$ cat src/rtl/ysyx_24110026_seq_ctrl.sv
// Multi-cycle instruction sequencer for the RV32E NPC core: fetch/decode/exec/mem/wb
// with fetch and load/store handshakes, retire counters, ebreak halt and response timeout.
module ysyx_24110026_seq_ctrl #(
  parameter int CNT_W   = 32,
  parameter int TIMEOUT = 255
) (
  input  logic             i_clk,
  input  logic             i_rst,
  output logic             o_ifu_req,
  input  logic             i_ifu_rvalid,
  input  logic [31:0]      i_ifu_rdata,
  output logic [31:0]      o_inst_q,
  input  logic             i_dec_mem,
  input  logic             i_dec_store,
  input  logic             i_dec_wb,
  input  logic             i_dec_ebreak,
  output logic             o_lsu_req,
  output logic             o_lsu_we,
  input  logic             i_lsu_gnt,
  input  logic             i_lsu_rvalid,
  output logic             o_pc_we,
  output logic             o_rf_we,
  output logic             o_halt,
  output logic             o_err,
  output logic [2:0]       o_state,
  output logic [CNT_W-1:0] o_cycle_cnt,
  output logic [CNT_W-1:0] o_instret_cnt
);

  typedef enum logic [2:0] {
    S_IDLE = 3'd0, S_FETCH = 3'd1, S_DECODE = 3'd2, S_EXEC = 3'd3,
    S_MEM_REQ = 3'd4, S_MEM_WAIT = 3'd5, S_WB = 3'd6, S_HALT = 3'd7
  } state_t;

  state_t            r_state, w_nxt;
  logic [15:0]       r_wcnt;
  logic              r_mem, r_store, r_wb;
  logic              r_ifu_req, r_lsu_req, r_lsu_we, r_pc_we, r_rf_we, r_halt, r_err;
  logic [31:0]       r_inst_q;
  logic [CNT_W-1:0]  r_cycle_cnt, r_instret_cnt;
  logic              w_hit, w_wait, w_to;

  always_comb begin
    w_nxt  = r_state;
    w_wait = 1'b0;
    w_to   = 1'b0;
    w_hit  = (r_wcnt == 16'(TIMEOUT - 1));
    case (r_state)
      S_IDLE:   w_nxt = S_FETCH;
      S_FETCH:
        if (i_ifu_rvalid) w_nxt = S_DECODE;
        else begin
          w_wait = 1'b1;
          if (w_hit) begin w_nxt = S_HALT; w_to = 1'b1; end
        end
      S_DECODE: w_nxt = i_dec_ebreak ? S_HALT : S_EXEC;
      S_EXEC:   w_nxt = r_mem ? S_MEM_REQ : S_WB;
      S_MEM_REQ:
        if (i_lsu_gnt) w_nxt = S_MEM_WAIT;
        else begin
          w_wait = 1'b1;
          if (w_hit) begin w_nxt = S_HALT; w_to = 1'b1; end
        end
      S_MEM_WAIT:
        if (i_lsu_rvalid) w_nxt = S_WB;
        else begin
          w_wait = 1'b1;
          if (w_hit) begin w_nxt = S_HALT; w_to = 1'b1; end
        end
      S_WB:     w_nxt = S_FETCH;
      S_HALT:   w_nxt = S_HALT;
      default:  w_nxt = S_IDLE;
    endcase
  end

  // Outputs are registered from the next state so they line up with r_state.
  always_ff @(posedge i_clk) begin
    if (i_rst) begin
      r_state       <= S_IDLE;
      r_wcnt        <= '0;
      r_mem         <= 1'b0;
      r_store       <= 1'b0;
      r_wb          <= 1'b0;
      r_ifu_req     <= 1'b0;
      r_lsu_req     <= 1'b0;
      r_lsu_we      <= 1'b0;
      r_pc_we       <= 1'b0;
      r_rf_we       <= 1'b0;
      r_halt        <= 1'b0;
      r_err         <= 1'b0;
      r_inst_q      <= '0;
      r_cycle_cnt   <= '0;
      r_instret_cnt <= '0;
    end else begin
      r_state   <= w_nxt;
      r_ifu_req <= (w_nxt == S_FETCH);
      r_lsu_req <= (w_nxt == S_MEM_REQ);
      r_lsu_we  <= (w_nxt == S_MEM_REQ) && r_store;
      r_pc_we   <= (w_nxt == S_WB);
      r_rf_we   <= (w_nxt == S_WB) && r_wb && !r_store;
      r_halt    <= (w_nxt == S_HALT);
      r_err     <= r_err | w_to;
      if (r_state == S_FETCH && i_ifu_rvalid) r_inst_q <= i_ifu_rdata;
      if (r_state == S_DECODE) begin
        r_mem   <= i_dec_mem;
        r_store <= i_dec_store;
        r_wb    <= i_dec_wb;
      end
      // Not cleared between MEM_REQ and MEM_WAIT: one budget covers the whole access.
      if ((w_nxt == S_FETCH && r_state != S_FETCH) ||
          (w_nxt == S_MEM_REQ && r_state != S_MEM_REQ))
        r_wcnt <= '0;
      else if (w_wait && !w_to)
        r_wcnt <= r_wcnt + 16'd1;
      if (r_state != S_HALT) r_cycle_cnt <= r_cycle_cnt + 1'b1;
      if (r_state == S_WB) r_instret_cnt <= r_instret_cnt + 1'b1;
    end
  end

  assign o_ifu_req     = r_ifu_req;
  assign o_inst_q      = r_inst_q;
  assign o_lsu_req     = r_lsu_req;
  assign o_lsu_we      = r_lsu_we;
  assign o_pc_we       = r_pc_we;
  assign o_rf_we       = r_rf_we;
  assign o_halt        = r_halt;
  assign o_err         = r_err;
  assign o_state       = r_state;
  assign o_cycle_cnt   = r_cycle_cnt;
  assign o_instret_cnt = r_instret_cnt;

endmodule

$ cat config.mk
export PLATFORM = asap7
export DESIGN_NAME = ysyx_24110026_seq_ctrl
export DESIGN_NICKNAME = d
export VERILOG_FILES = /design/src/rtl/ysyx_24110026_seq_ctrl.sv
export SDC_FILE = /design/constraint.sdc
export NUM_CORES = 1
export LEC_CHECK = 0
export BUFFER_PORTS_ARGS = -buffer_cell BUFx2_ASAP7_75t_R
export CAP_MARGIN = 40
export CORE_MARGIN = 1
export CORE_UTILIZATION = 50
export CORNER = TC
export CTS_CLUSTER_DIAMETER = 40
export DETAILED_ROUTE_END_ITERATION = 16
export PLACE_DENSITY = 0.86
export SLEW_MARGIN = 10
export SYNTH_ARGS = -nofsm -noshare
export SYNTH_HDL_FRONTEND = slang
export SYNTH_SLANG_ARGS = --single-unit
$ cat constraint.sdc
# times in ps, capacitances in fF
create_clock -name i_clk -period 280 [get_ports i_clk]
set_input_delay 0 -clock i_clk [delete_from_list [all_inputs] [get_ports i_clk]]
set_output_delay 0 -clock i_clk [all_outputs]
set_load 1 [all_outputs]
---- After elaboration in Yosys (flattened, before gate mapping) ----
Cells that the tools add are included.
cells by class
  $add $sub $neg .......................... 3
  multipliers ............................. 0
  divide/modulo/power cells ............... 0
  $lt $le $gt $ge ......................... 0
  equal/unequal tests ..................... 15
  shift operators ......................... 0
  multiplexer cells ....................... 16
  bitwise logic cells ..................... 1
  reduce and logical (&&, ||, !) cells .... 13
operators with widths
  kind                                                                    count
  32-bit by 1-bit adder with 32-bit output, second input constant         2
  3-bit equality test, second input constant                              7
  3-bit one-hot mux with 7 select lines                                   1
  16-bit by 1-bit adder with 16-bit output, second input constant         1
  16-bit by 8-bit equality test with 1-bit output, second input constant  1
  3-bit 2-to-1 mux                                                        5
  1-bit logical AND                                                       7
  1-bit 2-to-1 mux                                                        7
  3-bit by 1-bit equality test with 1-bit output, second input constant   2
  3-bit by 2-bit equality test with 1-bit output, second input constant   2
  3-bit != test, second input constant                                    2
  1-bit one-hot mux with 3 select lines                                   2
  2-bit OR reduction                                                      2
  3-bit logical NOT                                                       1
  3-bit by 1-bit != test with 1-bit output, second input constant         1
  1-bit logical NOT                                                       2
  2-bit 2-to-1 mux                                                        1
  1-bit logical OR                                                        1
  1-bit OR                                                                1
storage, ports and cells
  flip-flop bits (word level) ............. 125
  bits in latches ......................... 0
  memory bits (writable) .................. 0
  bits in read-only memories .............. 0
  input bits .............................. 41
  output and inout bits ................... 106
  memories kept ........................... 0

---- Depth between registers and ports, before layout ----
Gate-level depths: netlist of the first run.
  depth after elaboration ................. 8
  depth in mapped cells ................... 8
  gate-level depth less buffers ........... 5

---- Worst setup path before layout of the first run ----
No wires, ideal clock.
  kind .................................... register -> register
  start point ............................. register r_instret_cnt[22] (netlist: o_instret_cnt[22])
  end point ............................... register r_instret_cnt[29] (netlist: o_instret_cnt[29])
  setup time .............................. 20.4 ps
  data arrival time ....................... 288.3 ps
  required time ........................... 259.6 ps
  slack ................................... -28.6 ps
  cell stages (with the launch flop) ...... 7
  clock period less this slack ............ 308.6 ps
  path through ............................ DFFHQNx1 > OR5x1 > BUFx3 > OR4x1 > OR4x2 > OR4x1 > NAND2x2
on the way
  word-level cells in the longest chain between the ends .. 1
RTL lines
  element                                   line  text
  start: declaration                        40    logic [CNT_W-1:0] r_cycle_cnt, r_instret_cnt;
  start signal: assignment                  116   if (r_state == S_WB) r_instret_cnt <= r_instret_cnt + 1'b1;
  32-bit by 1-bit adder with 32-bit output  116
Every way passes these cells.
A chain may end at the register's enable or synchronous reset.

---- Worst setup path in the final report of the first run ----
  start point ............................. register r_instret_cnt[15] (netlist: o_instret_cnt[15])
  end point ............................... register r_instret_cnt[20] (netlist: o_instret_cnt[20])
The elaborated chain is that of the path after synthesis.

==> results.cfg, run 1 <==
[routing]
ant_nets = 0
vias = 7802
drt_iter0_markers = 168
dr.pass1.iters = 4
dr.max_layer_used = M5
routedWlPerCell_um = 1.825
drt-m2-wl_um = 757
drc = 0
wl_m3_um = 1082
m4WireLength_um = 239
drt-total-wl_um = 2165
avgViaCountPerCell = 6.578

[cts]
h-tree-depth = 4
clkLatencyLatePin_ps = 84
cts_made_buffers = 17
clk_pin_slew_worst_paths_ps = 15
root_buffer = BUFx4
cts.sinks = 125
cts_tree = done
max-clock-path-buffers = 2

[synthesis]
ys_ff_latch = 125
syn-num-nets = 735
synthesis.area_um2 = 88.21
async_flop_share_pct = 0
synth.area.top_cells = DFFHQNx1 (41%), INVx1 (6.0%), OA211x2 (5.8%)
synth_top_cell_by_area = DFFHQNx1
synthTopCellsByCount = DFFHQNx1 (125), INVx1 (120), NAND2x1 (53), OR3x1 (50), AND3x1 (46)
syn_inst = 694
synth.avg_cell_area_um2 = 0.1271
ys.flop_type = DFFHQNx1
synth_top_area_share_pct = 41.32
synth.most_common_cell = DFFHQNx1
yosysWarnings = 1
ys_seq_area_share_pct = 41.32
ys_types = 34

[setup_path]
required_ps = 349
cp_common_cell = OR4x1
end_kind = flip-flop
rrSetupSlack_ps = -9
setup.worst_path.end = o_instret_cnt[20]
cp.depth = 6
ff2ff_path_depth = 6
r2r_start = o_instret_cnt[15]
crit_type = reg -> reg
critical_path.max_stage_delay_ps = 61
cp_max_fo = 3
worstPathCellList = OR5x2 > OR4x1 > BUFx3 > OR4x1 > XNOR2x2 > AND2x2
worst_path_max_delay_cell = OR5x2
cp_top_family = simple AND/OR/NAND/NOR gates
cp.buffers_inverters = 1
timing.rr.end = o_instret_cnt[20]
arrival_ps = 358
cp-start-kind = flip-flop
startpoint = o_instret_cnt[15]

[status]
status = complete, but fails checks
violations = setup timing

[timing]
slew_headroom_pct = 56.65
finalCriticalPeriod_ps = 289.5
clock.fmax_mhz = 3454
final.setup.worst_slack_ps = -9.490
tightest_slew_ps = 138.7
rsz0062_at_grt = yes
hold_violations = 0
drv_slew = 0
setup_viol = 13
finalCritPeriodShare_pct = 103.4
fin_skew_ps = 6.349

[cells_and_area]
final_cells = 1186
drive_above_1_share_pct = 53.21
fin_nets = 1118
fillers = 775
final_core_util_pct = 74.11
diodes = 0
fin_area_um2 = 127.1
area_growth_pct = 44.05

[global_route]
first_global_vias = 7242
groute.usage.overall_pct = 11.22
grt-ovfl-total = 0
grt_max_degree = 60
grt_first_pass_wirelength_um = 3369

[floorplanning]
die_w_um = 15.28
row_count = 48
io_pins = 147
initial_core_util_pct = 51.45
dieArea_um2 = 233.5
core-area_um2 = 171.5
dieHeight_um = 15.28

[placement]
place_area_um2 = 106.9
place.gp.congestion = 0.5712
pre_cts_ws_ps = -13.50
dpl.cell_count = 981
dp_hpwl_um = 1343
port_buffers = 146

[run]
cap_violations = 0

[power_and_ir_drop]
powerDensity_nw_per_um2 = 11440
finalPower_uw = 1454
p_leak_uw = 0.1346
peakVddDrop_mv = 4.869

[min_path]
min_path_type = in -> reg
## worst register-to-register path, delay by kind of cell (launching register included)
family                    cells  stage delay [ps]
and+or+nand+nor               4              166
buffers and inverters         1               25
DFF                           1               52
xor gates and xnor gates      1               32
## worst min-delay path by stage
| stage | startpoint | slack [ps] | end | cells after the start |
|---|---|---|---|---|
| after global routing | i_ifu_rvalid | 7 | o_ifu_req | 5 |
| final | i_ifu_rvalid | 5 | o_ifu_req | 5 |
| after floorplan | i_rst | 11 | o_ifu_req | 2 |
| after detailed placement | i_ifu_rdata[13] | 36 | o_inst_q[13] | 2 |
| after CTS | i_ifu_rvalid | 4 | o_ifu_req | 5 |
| after global placement | i_ifu_rdata[8] | 36 | o_inst_q[8] | 2 |
## power by group
group	switching (uW)	leakage, uW	total (uW)	internal [uW]
combinational	85.0	0.0973	188	103
sequential	15.3	0.0276	574	559
clock	236	0.00969	691	455
total	336	0.135	1450	1120
## per-layer routing
layer,global-route usage [%],vias up
M7,0,-
M6,0,0
M5,3.432,0
M4,4.638,104
M3,23.28,500
M2,23.28,4088
M1,-,3110
## through the flow
stage                     setup TNS, ps  hold slack, ps
after global placement           -228.1           35.64
after floorplan                  -171.7           11.43
after CTS                        -69.16           3.840
final                            -48.91           5.087
after detailed placement         -462.8           35.83
after global routing             -199.6           6.885
## placed cells by master, fill, tap and decap left out, types with 7 or more instances in the layout
cell type	instances
INVx1	117
OA21x2	8
NOR2x1	16
OR3x1	48
AND2x2	24
BUFx2	298
OA211x2	44
AO21x1	8
AOI21x1	7
DFFHQNx1	125
AND4x1	9
OAI21x1	25
BUFx6f	12
BUFx3	89
AND3x1	46
OR5x1	13
OR2x2	17
XNOR2x2	23
BUFx10	20
NAND2x1	50
OR4x1	34
## timing repair
| action | CTS | global route |
|---|---|---|
| pin swaps | 17 | 18 |
| gates cloned | 0 | 2 |
| gates resized for setup | 11 | 10 |
| setup buffers | 7 | 13 |
| hold buffers | 152 | 0 |
| endpoints found under the hold margin | 54 | 0 |
| endpoints found under the setup margin | 69 | 82 |
## final cells by class
type / instances / area (um2) / share of cell area (%)
well taps: 96 / 2.799 / 2.203
multi-input cells: 410 / 44.15 / 34.74
repair buffers: 402 / 31.84 / 25.06
clock inverters: 7 / 0.6269 / 0.4934
inverters: 121 / 5.351 / 4.211
clock buffers: 25 / 5.847 / 4.601
flip-flops and latches: 125 / 36.45 / 28.69
## flip-flops by register name, indices dropped and copies added, names as in the netlist, 3 cells and up
register,count
o_instret_cnt,32
o_inst_q,32
r_wcnt,16
o_state,3
o_cycle_cnt,32
## cells by family after synthesis
group	synth area share, %
compound gates	15.01
xor+xnor	4.364
buf+inv	9.372
flops	41.32
simple gates	29.93
(Power assumes the default switching activity.)
==> run 2, diff against run 1 <==
--- a/config.mk
+++ b/config.mk
@@ -10,8 +10,9 @@
 export CORE_MARGIN = 1
 export CORE_UTILIZATION = 50
 export CORNER = TC
-export CTS_CLUSTER_DIAMETER = 40
+export CTS_CLUSTER_DIAMETER = 10
 export DETAILED_ROUTE_END_ITERATION = 16
+export MAX_ROUTING_LAYER = M5
 export PLACE_DENSITY = 0.86
 export SLEW_MARGIN = 10
 export SYNTH_ARGS = -nofsm -noshare
==> run 2 against run 1 <==
- the flow still finishes with violations (setup timing)
- final area grew 0.78%
- critical path depth is the same
- sequential power is essentially flat
- via count grew 0.38%
- cell count grew 0.84%
- total power shrank 0.92%
- flip-flop and latch count is the same
- worst setup slack gained 1.5 ps
- critical endpoint is now o_instret_cnt[21]
==> results.cfg, run 2 (synthesis results as in run 1) <==
[status]
status = complete, but fails checks
violations = setup timing

[timing]
rsz0062_at_grt = yes
final.setup.worst_slack_ps = -8.020
hold_violations = 0
setup_viol = 25
clock.fmax_mhz = 3472
finalCritPeriodShare_pct = 102.9
tns_ps = -50.33
tightest_slew_ps = 88.55
slew_headroom_pct = 72.33
finalCriticalPeriod_ps = 288.0
fin_skew_ps = 5.018
drv_slew = 0

[setup_path]
critical_path.max_stage_delay_ps = 63
crit_type = reg -> reg
cp-start-kind = flip-flop
required_ps = 360
cp_max_fo = 10
worst_path_max_delay_cell = OR5x2
cp_common_cell = OR4x1
worstPathCellList = OR5x2 > OR4x1 > OR3x1 > BUFx6f > OR4x1 > AND3x1
startpoint = o_instret_cnt[15]
r2r_start = o_instret_cnt[15]
arrival_ps = 368
end_kind = flip-flop

[cts]
max-clock-path-buffers = 2
clk_pin_slew_worst_paths_ps = 15
h-tree-depth = 4
cts_made_buffers = 17
cts_tree = done
root_buffer = BUFx4
cts.sinks = 125
clkLatencyLatePin_ps = 83

[power_and_ir_drop]
pwr-share-clk_pct = 46.4
seqPwrFrac_pct = 39.9
powerDensity_nw_per_um2 = 11250
switching_share_pct = 22.68
power.internal_uw = 1114
peakVddDrop_mv = 5.127
p_comb_share_pct = 13.7
p_leak_uw = 0.1366
power.switching_uw = 326.8

[global_route]
groute.usage.overall_pct = 14.75
grt-ovfl-total = 0
grt_max_degree = 62
grt_first_pass_wirelength_um = 3406
first_global_vias = 7349

[placement]
port_buffers = 146
pre_cts_ws_ps = -10.27
place.gp.congestion = 0.6175
dp_hpwl_um = 1346
dpl.cell_count = 983

[floorplanning]
initial_core_util_pct = 51.45
die_w_um = 15.28
io_pins = 147
core-area_um2 = 171.5
row_count = 48
dieHeight_um = 15.28
dieArea_um2 = 233.5

[cells_and_area]
drive_above_1_share_pct = 53.55
layout_commonest_cell = BUFx2
mostFrequentLayoutCells = BUFx2 (299), DFFHQNx1 (125), INVx1 (118)
fin_nets = 1128
area_growth_pct = 45.17
final_core_util_pct = 74.69
final_cells = 1196
diodes = 0

[min_path]
hold_path.startpoint = i_dec_ebreak
min_path_type = in -> reg

[routing]
drt-total-wl_um = 2215
avgViaCountPerCell = 6.548
dr.pass1.iters = 4
drt_iter0_markers = 182
drc = 0
ant_nets = 0
vias = 7832
routedWlPerCell_um = 1.852

[run]
cap_violations = 0
[run 2: power by group through the flow]
stage          Clock, uW  Combinational [uW]  Sequential [uW]
5_1_grt              689                 205              574
3_3_place_gp           0                 135              589
3_5_place_dp           0                 137              589
6_report             668                 198              574
2_1_floorplan          0                94.9              588
4_1_cts              671                 174              574
[run 2: final timing paths]
check                            to  slack [ps]  depth (start not counted)
hold reg to reg             o_rf_we          63                          2
hold / removal            o_ifu_req           6                          6
setup / recovery  o_instret_cnt[21]          -8                          6
setup reg to reg  o_instret_cnt[21]          -8                          6
[run 2: area by class of cell]
class	count	area, um2
Fill cell	746	43.40
Timing Repair Buffer	411	33.02
Inverter	121	5.336
Clock buffer	27	5.861
Sequential cell	125	36.45
Multi-Input combinational cell	411	44.22
Tap cell	96	2.799
Clock inverter	5	0.3645
[run 2: repair_timing]
item / CTS / global route
endpoints found under the setup margin: 57 / 75
resized for setup: 10 / 20
gates cloned: 2 / 6
hold buffers: 150 / 0
pin swaps: 16 / 28
setup buffers: 7 / 17
hold endpoints to repair: 103 / 0
[run 2: worst max-delay path, delay by kind of cell, from the launching register on]
kind / cells / cell delay [ps]
and+or+nand+nor: 5 / 205
DFF: 1 / 53
buffers and inverters: 1 / 25
[run 2: layer usage]
| layer | routed length [um] | GRT usage, % | part of all wire (%) | up-vias |
|---|---|---|---|---|
| M3 | 1116 | 23.68 | 50 | 516 |
| M2 | 775 | 23.69 | 35 | 4085 |
| M5 | 77 | 3.592 | 3.5 | 0 |
| M6 | 0 | - | 0 | 0 |
| M4 | 245 | 4.088 | 11 | 98 |
| M7 | 0 | - | 0 | - |
| M1 | - | - | - | 3133 |
[run 2: stage by stage]
stage          instance area, um2  hold WS, ps  power, uW
2_1_floorplan               88.94        11.43      682.9
4_1_cts                     125.2       0.9485       1419
6_report                    128.1        6.281       1441
3_5_place_dp                107.0        35.83      726.1
5_1_grt                     128.1        5.654       1469
3_3_place_gp                107.0        35.67      724.6
